[src/rtl/sprite_commit_ctrl_pkg.sv]
// Sprite commit controller shared definitions.
// Table geometry, FSM encoding and object byte layout.
package sprite_commit_ctrl_pkg;

  localparam int DEF_N_SPRITES = 4;
  localparam int DEF_OBJ_BYTES = 4;
  localparam int DEF_AW        = 4;

  localparam int OFS_X    = 0;
  localparam int OFS_Y    = 1;
  localparam int OFS_TILE = 2;
  localparam int OFS_ATTR = 3;

  typedef enum logic [1:0] {
    ST_IDLE  = 2'd0,
    ST_ARMED = 2'd1,
    ST_COPY  = 2'd2
  } state_e;

  function automatic int tbl_size(input int n, input int b);
    return n * b;
  endfunction

endpackage

[src/rtl/sprite_stage_ram.sv]
// Staging table: TBL x 8 register file.
// One sync write port, one async read port, cleared on reset.
module sprite_stage_ram #(
  parameter int TBL = 16,
  parameter int AW  = 4
) (
  input  logic          clk,
  input  logic          reset,
  input  logic          we_i,
  input  logic [AW-1:0] waddr_i,
  input  logic [7:0]    wdata_i,
  input  logic [AW-1:0] raddr_i,
  output logic [7:0]    rdata_o
);

  logic [7:0] mem_q [TBL];

  // byte write, whole table cleared by reset
  always_ff @(posedge clk) begin
    if (reset) begin
      for (int i = 0; i < TBL; i++) mem_q[i] <= '0;
    end else if (we_i) begin
      mem_q[waddr_i] <= wdata_i;
    end
  end

  assign rdata_o = mem_q[raddr_i];

endmodule

[src/rtl/sprite_commit_ctrl.sv]
// Frame-synchronous sprite table commit scheduler.
// Copies staging bytes into the active table on vsync.
module sprite_commit_ctrl
  import sprite_commit_ctrl_pkg::*;
#(
  parameter int N_SPRITES = DEF_N_SPRITES,
  parameter int OBJ_BYTES = DEF_OBJ_BYTES,
  parameter int AW        = DEF_AW
) (
  input  logic          clk,
  input  logic          reset,
  input  logic          vsync,
  input  logic          host_wr_en,
  input  logic [AW-1:0] host_wr_addr,
  input  logic [7:0]    host_wr_data,
  output logic          host_wr_ready,
  input  logic          commit_arm,
  output logic          act_we,
  output logic [AW-1:0] act_waddr,
  output logic [7:0]    act_wdata,
  output logic          armed,
  output logic          busy,
  output logic          commit_done,
  output logic          frame_irq,
  output logic          overrun,
  output logic [7:0]    commit_cnt
);

  localparam int TBL = tbl_size(N_SPRITES, OBJ_BYTES);
  localparam logic [AW-1:0] LAST = AW'(TBL - 1);
  localparam logic [AW:0]   TBLW = (AW + 1)'(TBL);

  state_e        state_q, state_d;
  logic [AW-1:0] idx_q;
  logic          vsync_d_q;
  logic          arm_pend_q;
  logic          irq_q;
  logic          done_q;
  logic          ovr_q;
  logic [7:0]    cnt_q;

  logic          edge_w;
  logic          is_copy;
  logic          copy_last;
  logic          wr_ok;
  logic [7:0]    rdata;

  assign edge_w    = vsync & ~vsync_d_q;
  assign is_copy   = (state_q == ST_COPY);
  assign copy_last = is_copy && (idx_q == LAST);
  assign wr_ok     = host_wr_en & host_wr_ready
                   & ({1'b0, host_wr_addr} < TBLW);

  sprite_stage_ram #(
    .TBL (TBL),
    .AW  (AW)
  ) u_stage (
    .clk     (clk),
    .reset   (reset),
    .we_i    (wr_ok),
    .waddr_i (host_wr_addr),
    .wdata_i (host_wr_data),
    .raddr_i (idx_q),
    .rdata_o (rdata)
  );

  // state register
  always_ff @(posedge clk) begin
    if (reset) state_q <= ST_IDLE;
    else       state_q <= state_d;
  end

  // next-state logic
  always_comb begin
    state_d = state_q;
    unique case (state_q)
      ST_IDLE:  if (commit_arm) state_d = ST_ARMED;
      ST_ARMED: if (edge_w) state_d = ST_COPY;
      ST_COPY: begin
        if (copy_last)
          state_d = (arm_pend_q | commit_arm) ? ST_ARMED : ST_IDLE;
      end
      default:  state_d = ST_IDLE;
    endcase
  end

  // copy index, edge history, pulses and sticky counters
  always_ff @(posedge clk) begin
    if (reset) begin
      idx_q      <= '0;
      vsync_d_q  <= 1'b1;
      arm_pend_q <= 1'b0;
      irq_q      <= 1'b0;
      done_q     <= 1'b0;
      ovr_q      <= 1'b0;
      cnt_q      <= '0;
    end else begin
      vsync_d_q <= vsync;
      irq_q     <= edge_w & (state_q == ST_IDLE);
      done_q    <= copy_last;
      if (copy_last) cnt_q <= cnt_q + 8'd1;
      if (edge_w & is_copy) ovr_q <= 1'b1;
      if (is_copy && !copy_last) begin
        idx_q      <= idx_q + 1'b1;
        arm_pend_q <= arm_pend_q | commit_arm;
      end else begin
        idx_q      <= '0;
        arm_pend_q <= 1'b0;
      end
    end
  end

  // outputs; act_we is masked by reset so an aborted copy stops at once
  always_comb begin
    act_we        = is_copy & ~reset;
    act_waddr     = idx_q;
    act_wdata     = rdata;
    armed         = (state_q == ST_ARMED);
    busy          = is_copy;
    host_wr_ready = ~is_copy;
    commit_done   = done_q;
    frame_irq     = irq_q;
    overrun       = ovr_q;
    commit_cnt    = cnt_q;
  end

endmodule
[config.mk]
export PLATFORM = ihp-sg13g2
export DESIGN_NAME = sprite_commit_ctrl
export DESIGN_NICKNAME = d
export VERILOG_FILES = /design/src/rtl/sprite_commit_ctrl_pkg.sv /design/src/rtl/sprite_stage_ram.sv /design/src/rtl/sprite_commit_ctrl.sv
export SDC_FILE = /design/constraint.sdc
export NUM_CORES = 1
export LEC_CHECK = 0
export ABC_AREA = 0
export BUFFER_PORTS_ARGS = -buffer_cell sg13g2_buf_2
export CAP_MARGIN = 20
export CORE_MARGIN = 25
export CORE_UTILIZATION = 55
export CTS_BUF_LIST = sg13g2_buf_8
export CTS_CLUSTER_SIZE = 8
export DETAILED_ROUTE_END_ITERATION = 12
export PLACE_DENSITY = 0.75
export SYNTH_ARGS = -nofsm -noshare
export SYNTH_HDL_FRONTEND = slang
export SYNTH_SLANG_ARGS = --single-unit
[constraint.sdc]
create_clock -name clk -period 2 [get_ports clk]
set_clock_uncertainty 0.1 [all_clocks]
set_input_delay 0.4 -clock clk [delete_from_list [all_inputs] [get_ports clk]]
set_output_delay 0.4 -clock clk [all_outputs]
set_load 0.03 [all_outputs]
==> reports/metrics.csv, run 1 <==
metric,value,unit
clock power share,39.2,%
initial antenna violation count,0,
Final GP Congestion,0.461,
Netlist cell types,31,
Leak,0.593,uW
Fin. Hold Viols,0,
Comb power frac,3.2,%
crit-path cells,"nand2_1, o21ai_1, nor2_1, o21ai_1, nand2_1, buf_2",
Internal,5930,uW
All-Layer GR Usage,8.02,%
WP buf/inv,1,
# IOs,44,
Max Freq,527,MHz
drt via density,5.75,
final global-route overflow total,0,
DR iter-0 viols,384,
max-fanout violation count,1,
worst-path fanout max,8,
"Cell Area, Synth",13900,um^2
post-route ant nets,0,
Switching Share,15.6,%
clock buffer depth,3,
status,"finished, violations left",
final worst path period share,94.8,%
Sink Count,147,
CP peak stage delay,0.25,ns
Gate Count Post-Synth,738,
PD cells,417,nW/um^2
fraction of layout cells with a size suffix above 1,13.0,%
vias in the first global route,5978,
Initial Utilization,56.7,%
# diodes,0,
global-route wire length before repair,41.2,mm
Port Buf Inserts,43,
# setup viols final,0,
die height,209,um
yosys warns,1,
RSZ-0062 raised after global routing,true,
nets,1017,
min Tclk post-route,1.90,ns
number of synthesized register bits,147,
CTS Root Cell,buf_8,
CP Launch Type,flop,
Mean Syn Cell Area,18.9,um^2
Tapcells,0,
Die Span X,209,um
worst skew pair latency,0.30,ns
kind of critical path,flop to output port,
HP Class,primary input to flop,
PnR worst setup slack,0.104,ns
part of the power in registers,57.5,%
Clock Pin Slew Worst Setup and Hold Paths,0.03,ns
Tightest Pin Transition,0.416,ns
CTS tree,done,
core area,24500,um^2
violated checks,max-fanout violations,
CP Capture Type,output port,
final wirelength,26.5,mm
H-tree levels,5,
DR WL/cell,26.2,um
register area share after synthesis,51.7,%
# DRC,0,
final core utilization,68.5,%
cell area after layout,16800,um^2
Crit-path slowest cell,nand2_1,
slew margin rel.,83.4,%
Worst VDD drop,4.60,mV
row cnt,41,
full die area,43700,um^2
DP Wirelength,19.7,mm
Post-CTS Hold Buffers,0,
total number of vias,5809,
Placed Area,15400,um^2
Worst EP arrival,1.40,ns
"Largest delay share family, worst path",simple AND/OR/NAND/NOR gates,
"Req. time, crit path",1.50,ns
CTS Buf Count,49,
largest net degree at the start of global routing,17,
pre-CTS setup slack,0.219,ns
max cap viols,0,
Area growth syn-to-layout,20.9,%
Slew Limit Fails,0,
P_sw,1090,uW
DR pass1 iterations,4,
[stage by stage]
stage	power (uW)	setup TNS, ns	cells	hold slack [ns]
after floorplan	4230	0	884	0.177
after global placement	4280	0	947	0.173
after detailed placement	4290	0	947	0.188
after CTS	7030	0	1009	0.156
after global routing	7200	-0.00936	1011	0.161
final	7020	0	1011	0.176
[Yosys cell counts]
| master | count | share of area (%) |
|---|---|---|
| nor2_2 | 2 | 0.16 |
| buf_4 | 2 | 0.21 |
| and2_1 | 2 | 0.13 |
| nor4_2 | 1 | 0.16 |
| mux2_1 | 98 | 13 |
| buf_8 | 7 | 1.2 |
| xnor2_1 | 5 | 0.52 |
| buf_1 | 37 | 1.9 |
| nor2_1 | 32 | 1.7 |
| nor4_1 | 1 | 0.078 |
| nor3_1 | 8 | 0.52 |
| nand3_1 | 10 | 0.65 |
| inv_1 | 7 | 0.27 |
| buf_16 | 1 | 0.33 |
| dfrbpq_1 | 147 | 52 |
| nor3_2 | 2 | 0.23 |
| tiehi | 1 | 0.052 |
| o21ai_1 | 77 | 5.0 |
| nor2b_2 | 1 | 0.091 |
| a21oi_1 | 8 | 0.52 |
| nand2_1 | 73 | 3.8 |
| a221oi_1 | 4 | 0.42 |
| nand2b_1 | 68 | 4.4 |
| a22oi_1 | 6 | 0.47 |
| xor2_1 | 6 | 0.63 |
| and4_1 | 1 | 0.10 |
| nand4_1 | 3 | 0.23 |
| nor2b_1 | 89 | 5.8 |
| buf_2 | 22 | 1.4 |
| mux4_1 | 16 | 4.4 |
| or2_1 | 1 | 0.065 |
[power groups by stage]
stage | combinational, uW | sequential [uW] | clock [uW]
final | 226 | 4040 | 2750
after floorplan | 160 | 4070 | 0
after global routing | 249 | 4040 | 2910
after CTS | 216 | 4040 | 2770
after detailed placement | 214 | 4070 | 0
after global placement | 209 | 4070 | 0
[cell families after synthesis]
logic type / after synthesis / share of synthesized area, %
flops: 147 / 51.7
mux: 114 / 17.2
xor+xnor: 11 / 1.15
other cells: 1 / 0.0521
buf+inv: 76 / 5.36
compound gates: 95 / 6.42
simple gates: 294 / 18.1
[area by class of cell]
| type | count | area, um^2 |
|---|---|---|
| sequential | 147 | 7210 |
| multi-input combinational | 514 | 6020 |
| timing repair buffer | 134 | 1270 |
| clock inverter | 13 | 70.8 |
| inverter | 7 | 38.1 |
| tie | 147 | 1070 |
| clock buffer | 49 | 1160 |
| fill | 1120 | 7720 |
[cells in the final DEF (no fill, tap or decap), drive strengths merged, types with 2 or more instances in the layout]
master | synthesis | layout
tiehi | 1 | 147
nor4 | 2 | 2
buf | 69 | 183
a21oi | 8 | 8
nand3 | 10 | 10
mux2 | 98 | 98
nand2b | 68 | 68
dfrbpq | 147 | 147
nand4 | 3 | 3
xor2 | 6 | 6
nor2 | 34 | 34
nor2b | 90 | 90
and2 | 2 | 2
inv | 7 | 20
mux4 | 16 | 16
o21ai | 77 | 77
xnor2 | 5 | 5
nor3 | 10 | 10
a221oi | 4 | 4
nand2 | 73 | 73
a22oi | 6 | 6
[registers in the layout, indices dropped and copies added, names as in the netlist]
| register | cells |
|---|---|
| overrun | 1 |
| state_q | 2 |
| vsync_d_q | 1 |
| commit_done | 1 |
| arm_pend_q | 1 |
| u_stage.mem_q | 128 |
| frame_irq | 1 |
| act_waddr | 4 |
| commit_cnt | 8 |
[per-layer routing]
layer | wire length (um) | track usage (%) | up-vias
Metal1 | - | - | 3000
Metal2 | 14700 | 20.9 | 2672
Metal3 | 10900 | 12.0 | 135
Metal4 | 873 | 0.0590 | 2
Metal5 | 36 | 0 | -
[path summary, 6_finish.rpt]
kind / cells after the start / start / slack (ns) / to
max: 6 / act_waddr[1] / 0.10 / act_wdata[5]
min reg2reg: 2 / overrun / 0.19 / overrun
min: 2 / vsync / 0.18 / vsync_d_q
max reg2reg: 6 / state_q[0] / 0.36 / u_stage.mem_q[13][7]
[what timing repair did]
action / 4_1_cts / 5_1_grt
resized for setup: 15 / 22
setup buffers: 0 / 2
pin swaps: 1 / 3
hold endpoints to repair: 0 / 0
endpoints found under the setup margin: 8 / 9
Power figures use the tool's default switching activity.
==> run 2: changes to the inputs <==
--- a/config.mk
+++ b/config.mk
@@ -14,6 +14,8 @@
 export CTS_CLUSTER_SIZE = 8
 export DETAILED_ROUTE_END_ITERATION = 12
 export PLACE_DENSITY = 0.75
+export RECOVER_POWER = 50
 export SYNTH_ARGS = -nofsm -noshare
 export SYNTH_HDL_FRONTEND = slang
 export SYNTH_SLANG_ARGS = --single-unit
+export TNS_END_PERCENT = 1
==> constraint.sdc (replaced) <==
create_clock -name clk -period 2 [get_ports clk]
set_clock_uncertainty 0.1 [all_clocks]
set_input_delay 0.1 -clock clk [delete_from_list [all_inputs] [get_ports clk]]
set_output_delay 0.1 -clock clk [all_outputs]
set_load 0.03 [all_outputs]
==> run 2 against run 1 <==
  * The run still ends with max-fanout violations unresolved
  * Power up 0.12%
  * Count of clock-buffer cells in the layout unchanged
  * Global-route usage up 0.11 points
  * Cell count about the same
  * Register-to-register slack worse by 0.13 ns
  * Setup slack better by 0.0028 ns
  * Non-clock buffer count down 1
  * Clock power about the same
  * Flip-flop and latch count unchanged
  * Critical path type is now primary input to flop
  * Highest routed layer unchanged
==> reports/metrics.csv, run 2 (synthesis results as in run 1) <==
metric,value,unit,change
"Req. time, crit path",2.07,ns,+0.57 ns
full die area,43700,um^2,unchanged
post-route ant nets,0,,unchanged
row cnt,41,,unchanged
HP Class,primary input to flop,,
worst skew pair latency,0.31,ns,about the same
violated checks,max-fanout violations,,
final wirelength,26.3,mm,-0.78%
Max Freq,528,MHz,+0.15%
crit-path cells,"dlygate4sd3_1, buf_1, nor2b_1, nand3_1, nor3_1, buf_2, nand2_1, o21ai_1",,
worst-path fanout max,8,,unchanged
global-route wire length before repair,41.5,mm,+0.73%
worst hold slack,0.0830,ns,-0.0925 ns
vias in the first global route,6054,,+1.3%
status,"finished, violations left",,
CTS tree,done,,
# DRC,0,,unchanged
Slew Limit Fails,0,,unchanged
# diodes,0,,unchanged
Die Span X,209,um,unchanged
Initial Utilization,56.7,%,unchanged
max reg flops,128,,unchanged
CP Capture Type,flop,,
fraction of layout cells with a size suffix above 1,8.61,%,-4.3 points
"Largest delay share family, worst path",simple AND/OR/NAND/NOR gates,,
Metal4 GRT Util,0,%,-0.059 points
initial antenna violation count,0,,unchanged
kind of critical path,primary input to flop,,
Worst EP arrival,1.96,ns,+0.56 ns
# setup viols final,0,,unchanged
drt via density,5.70,,-0.85%
Sink Count,147,,unchanged
Fin Setup TNS,0,ns,unchanged
"commonest non-fill, non-tap cells in the layout","dfrbpq_1, tiehi, mux2_1, nor2b_1, buf_1",,
power consumption,7030,uW,+0.12%
min Tclk post-route,1.89,ns,-0.00280 ns
total number of vias,5754,,-0.95%
Tapcells,0,,unchanged
H-tree levels,5,,unchanged
die height,209,um,unchanged
"non-filler cells, final",1010,,-0.099%
busiest grt layer,Metal2,,
"Most flops, register",u_stage.mem_q,,
placed cell count,936,,-1.2%
RSZ-0062 raised after global routing,false,,
slew margin rel.,71.2,%,-12 points
DR pass1 iterations,4,,unchanged
CTS Buf Count,49,,unchanged
final global-route overflow total,0,,unchanged
All-Layer GR Usage,8.12,%,+0.11 points
Tightest Pin Transition,0.722,ns,+0.306 ns
Crit-path slowest cell,nor3_1,,
CP peak stage delay,0.60,ns,+0.35 ns
largest net degree at the start of global routing,17,,unchanged
final worst path period share,94.6,%,-0.14 points
Fin. Hold Viols,0,,unchanged
CTS Root Cell,buf_8,,
Port Buf Inserts,43,,unchanged
Metal3 Use GR,12.1,%,+0.093 points
# IOs,44,,unchanged
Area growth syn-to-layout,19.5,%,
Leak,0.594,uW,+0.19%
Metal2 Usage GRT,21.3,%,+0.42 points
max-fanout violation count,1,,unchanged
max cap viols,0,,unchanged
clock buffer depth,3,,unchanged
core area,24500,um^2,unchanged
DP Wirelength,19.9,mm,+1.2%
Final GP Congestion,0.474,,+2.9%
CP Launch Type,primary input,,
Worst VDD drop,11.6,mV,+150%
PD cells,422,nW/um^2,+1.3%
DR WL/cell,26.1,um,-0.69%
nets,1016,,-0.098%
DR iter-0 viols,351,,-8.6%
Clock Pin Slew Worst Setup and Hold Paths,0.03,ns,about the same
WP buf/inv,3,,+2
==> run 2: cell count changes in the layout (fill, tap and decap cells not counted), moves of 3 or more <==
cell | before | now
buf_4 | 7 | 2
buf_1 | 70 | 87
nor2_1 | 30 | 33
nor3_2 | 6 | 2
buf_2 | 50 | 32
dlygate4sd3_1 | 0 | 12
nor2_2 | 4 | 1
dfrbpq_1 | 144 | 147
buf_8 | 54 | 49
dfrbpq_2 | 3 | 0
nor3_1 | 4 | 8
==> run 2: routing by layer <==
layer,part of all wire (%),wire length [um]
Metal2,56,14700
Metal3,41,10900
Metal4,2.9,762
Metal5,0.17,44
==> run 2: what timing repair did <==
action / CTS / global route
endpoints found under the setup margin: 0 / 6
hold buffers: 12 / 0
hold endpoints to repair: 29 / 0
setup buffers: 0 / 0
gates resized for setup: 0 / 5
==> run 2: power breakdown <==
group	internal (uW)	total, uW	switching, uW
combinational	98.1	234	136
clock	1810	2750	945
sequential	4030	4040	12.7
total	5940	7030	1090
==> run 2: path summary, 6_finish.rpt <==
check | from | endpoint | slack [ns] | cells past startpoint
worst min register to register | u_stage.mem_q[14][2] | u_stage.mem_q[14][2] | 0.20 | 2
worst min-delay path | host_wr_addr[2] | u_stage.mem_q[7][6] | 0.08 | 5
worst max register to register | state_q[0] | u_stage.mem_q[11][4] | 0.23 | 6
worst max-delay path | reset | u_stage.mem_q[11][4] | 0.11 | 8
==> run 2: layout make-up <==
class | count | area (um^2)
Tie cell | 147 | 1070
Clock inverter | 13 | 70.8
Fill cell | 1164 | 7910
Timing Repair Buffer | 133 | 1150
Sequential cell | 147 | 7200
Clock buffer | 49 | 1160
Multi-Input combinational cell | 514 | 5960
Inverter | 7 | 38.1
==> run 2: through the flow <==
| stage | worst slack [ns] | area [um^2] | util (%) |
|---|---|---|---|
| 2_1_floorplan | 0.546 | 15000 | - |
| 3_3_place_gp | 0.424 | 15300 | 62.1 |
| 3_5_place_dp | 0.382 | 15300 | 62.1 |
| 4_1_cts | 0.0652 | 16700 | 67.9 |
| 5_1_grt | 0.0307 | 16600 | 67.8 |
| 6_report | 0.107 | 16600 | 67.8 |
==> run 2: worst register-to-register path: stages (launching register included) <==
cell and delay, ns:
dfrbpq_1 0.23, nand2b_1 0.17, nand3_1 0.14, nor3_1 0.60, buf_2 0.28, nand2_1 0.07, o21ai_1 0.05
==> run 3: changes to the inputs <==
--- a/config.mk
+++ b/config.mk
@@ -13,7 +13,7 @@
 export CTS_BUF_LIST = sg13g2_buf_8
 export CTS_CLUSTER_SIZE = 8
 export DETAILED_ROUTE_END_ITERATION = 12
-export PLACE_DENSITY = 0.75
+export PLACE_DENSITY = 0.86
 export RECOVER_POWER = 50
 export SYNTH_ARGS = -nofsm -noshare
 export SYNTH_HDL_FRONTEND = slang
==> run 3 against run 2 <==
  * The flow still finishes with violations (max-fanout violations)
  * First-iteration DRC count did not move
  * Power rose by 0.14%
  * Setup slack improved by 0.032 ns
  * Combinational power rose by 2%
  * Non-clock buffer count rose by 5
  * Clock power barely moved
  * Utilization rose by 0.17 points
  * Sequential share of layout area fell by 0.11 points
  * Global-route usage fell by 0.13 points
  * Sequential power barely moved
  * Routed wire length barely moved
  * Critical path type is now flop to output port
  * Largest power group unchanged
==> reports/metrics.csv, run 3 (synthesis results as in run 1) <==
metric,value,unit,change
status,"finished, violations left",,
violated checks,max-fanout violations,,
# DRC,0,,unchanged
global-route wire length before repair,41.0,mm,-1.3%
nets,1021,,+0.49%
fillers,1143,,-1.8%
post-route ant nets,0,,unchanged
"non-filler cells, final",1015,,+0.50%
final global-route overflow total,0,,unchanged
CP peak stage delay,0.25,ns,-0.35 ns
DR WL/cell,26.0,um,-0.41%
pre-CTS setup slack,0.419,ns,+0.0363 ns
Crit-path slowest cell,dfrbpq_1,,
"Most flops, register",u_stage.mem_q,,
final wirelength,26.3,mm,about the same
core area,24500,um^2,unchanged
crit path from,act_waddr[0],,
Area growth syn-to-layout,19.8,%,
row cnt,41,,unchanged
fraction of layout cells with a size suffix above 1,8.47,%,-0.14 points
PD cells,422,nW/um^2,-0.11%
drt via density,5.71,,+0.15%
Tapcells,0,,unchanged
clock power share,39.2,%,about the same
All-Layer GR Usage,7.99,%,-0.13 points
Slew Limit Fails,0,,unchanged
CTS Root Cell,buf_8,,
Crit Reg-Reg Startpoint,state_q[0],,
# setup viols final,0,,unchanged
die height,209,um,unchanged
R2R depth,7,,+1
CP Capture Type,output port,,
max-fanout violation count,1,,unchanged
part of the power in registers,57.4,%,about the same
Tightest Pin Transition,0.369,ns,-0.353 ns
RSZ-0062 raised after global routing,true,,
placed cell count,940,,+0.43%
CTS tree,done,,
worst hold stages,4,,-1
DR pass1 iterations,4,,unchanged
Worst EP arrival,1.66,ns,-0.30 ns
final worst path period share,93.0,%,-1.6 points
Most common cell on crit path,buf_2,,
worst skew pair latency,0.30,ns,about the same
Final GP Congestion,0.500,,+5.4%
busiest grt layer,Metal2,,
Internal,5940,uW,about the same
Metal2 Usage GRT,20.0,%,-1.3 points
PnR worst setup slack,0.139,ns,+0.0321 ns
full die area,43700,um^2,unchanged
CP Launch Type,flop,,
CTS Buf Count,49,,unchanged
Min-Delay Startpoint,host_wr_addr[3],,
crit-path cells,"buf_1, buf_2, mux2_1, o21ai_1, a21oi_1, a22oi_1, nand2_1, buf_2",,
max cap viols,0,,unchanged
# diodes,0,,unchanged
Max Freq,537,MHz,+1.7%
HP Class,primary input to flop,,
"Req. time, crit path",1.80,ns,-0.27 ns
P_sw,1100,uW,+0.84%
Port Buf Inserts,43,,unchanged
DP Wirelength,19.5,mm,-2.4%
Die Span X,209,um,unchanged
final core utilization,67.9,%,+0.17 points
Clock Pin Slew Worst Setup and Hold Paths,0.03,ns,about the same
Initial Utilization,56.7,%,unchanged
# IOs,44,,unchanged
Fin. Hold Viols,0,,unchanged
Metal3 Use GR,12.7,%,+0.55 points
vias in the first global route,6002,,-0.86%
max reg flops,128,,unchanged
total number of vias,5791,,+0.64%
Switching Share,15.7,%,+0.11 points
worst hold slack,0.0363,ns,-0.0467 ns
DR iter-0 viols,351,,unchanged
slew margin rel.,85.3,%,+14 points
kind of critical path,flop to output port,,
largest net degree at the start of global routing,17,,unchanged
initial antenna violation count,0,,unchanged
worst-path fanout max,8,,unchanged
H-tree levels,5,,unchanged
min Tclk post-route,1.86,ns,-0.0321 ns
Leak,0.591,uW,-0.43%
Worst VDD drop,5.81,mV,-50%
Metal4 GRT Util,0.0492,%,+0.049 points
power consumption,7040,uW,+0.14%
Sink Count,147,,unchanged
"commonest non-fill, non-tap cells in the layout","dfrbpq_1, tiehi, mux2_1, buf_1, nor2b_1",,
clock buffer depth,3,,unchanged
Comb power frac,3.4,%,about the same
-- run 3: layout make-up --
cell class	count	area [um^2]	share of cell area (%)
Clock inverter	13	70.8	0.424
Sequential cell	147	7200	43.2
Timing Repair Buffer	138	1180	7.08
Inverter	7	38.1	0.228
Tie cell	147	1070	6.40
Clock buffer	49	1160	6.93
Multi-Input combinational cell	514	5970	35.8
-- run 3: path summary, 6_finish.rpt --
| kind | slack, ns | endpoint |
|---|---|---|
| worst max register to register | 0.15 | u_stage.mem_q[7][6] |
| worst min register to register | 0.19 | overrun |
| worst min-delay path | 0.04 | u_stage.mem_q[7][4] |
| worst max-delay path | 0.14 | act_wdata[7] |
-- run 3: worst max-delay path: cells and delay by family (launching register included) --
kind,cells,cell delay [ns]
buf+inv,3,0.53
simple gates,1,0.10
flops,1,0.25
mux,1,0.18
compound gates,3,0.29
-- run 3: stage by stage --
| step | setup TNS, ns | cell area, um^2 |
|---|---|---|
| 2_1_floorplan | 0 | 15000 |
| 3_3_place_gp | 0 | 15300 |
| 3_5_place_dp | 0 | 15300 |
| 4_1_cts | 0 | 16700 |
| 5_1_grt | -0.00563 | 16700 |
| 6_report | 0 | 16700 |
-- run 3: routing by layer --
metal	up-vias	wire (um)
Metal5	-	0
Metal4	0	757
Metal3	133	11600
Metal1	3003	-
Metal2	2655	14000
-- run 3: what timing repair did --
action / 4_1_cts / 5_1_grt
setup endpoints to repair: 0 / 5
gates resized for setup: 0 / 2
hold buffers: 13 / 0
endpoints found under the hold margin: 23 / 0
setup buffers: 0 / 0
-- run 3: power groups by stage --
stage	sequential (uW)	clock, uW	combinational [uW]
2_1_floorplan	4070	0	160
3_3_place_gp	4070	0	209
3_5_place_dp	4070	0	213
4_1_cts	4040	2780	230
5_1_grt	4040	2910	260
6_report	4040	2760	238
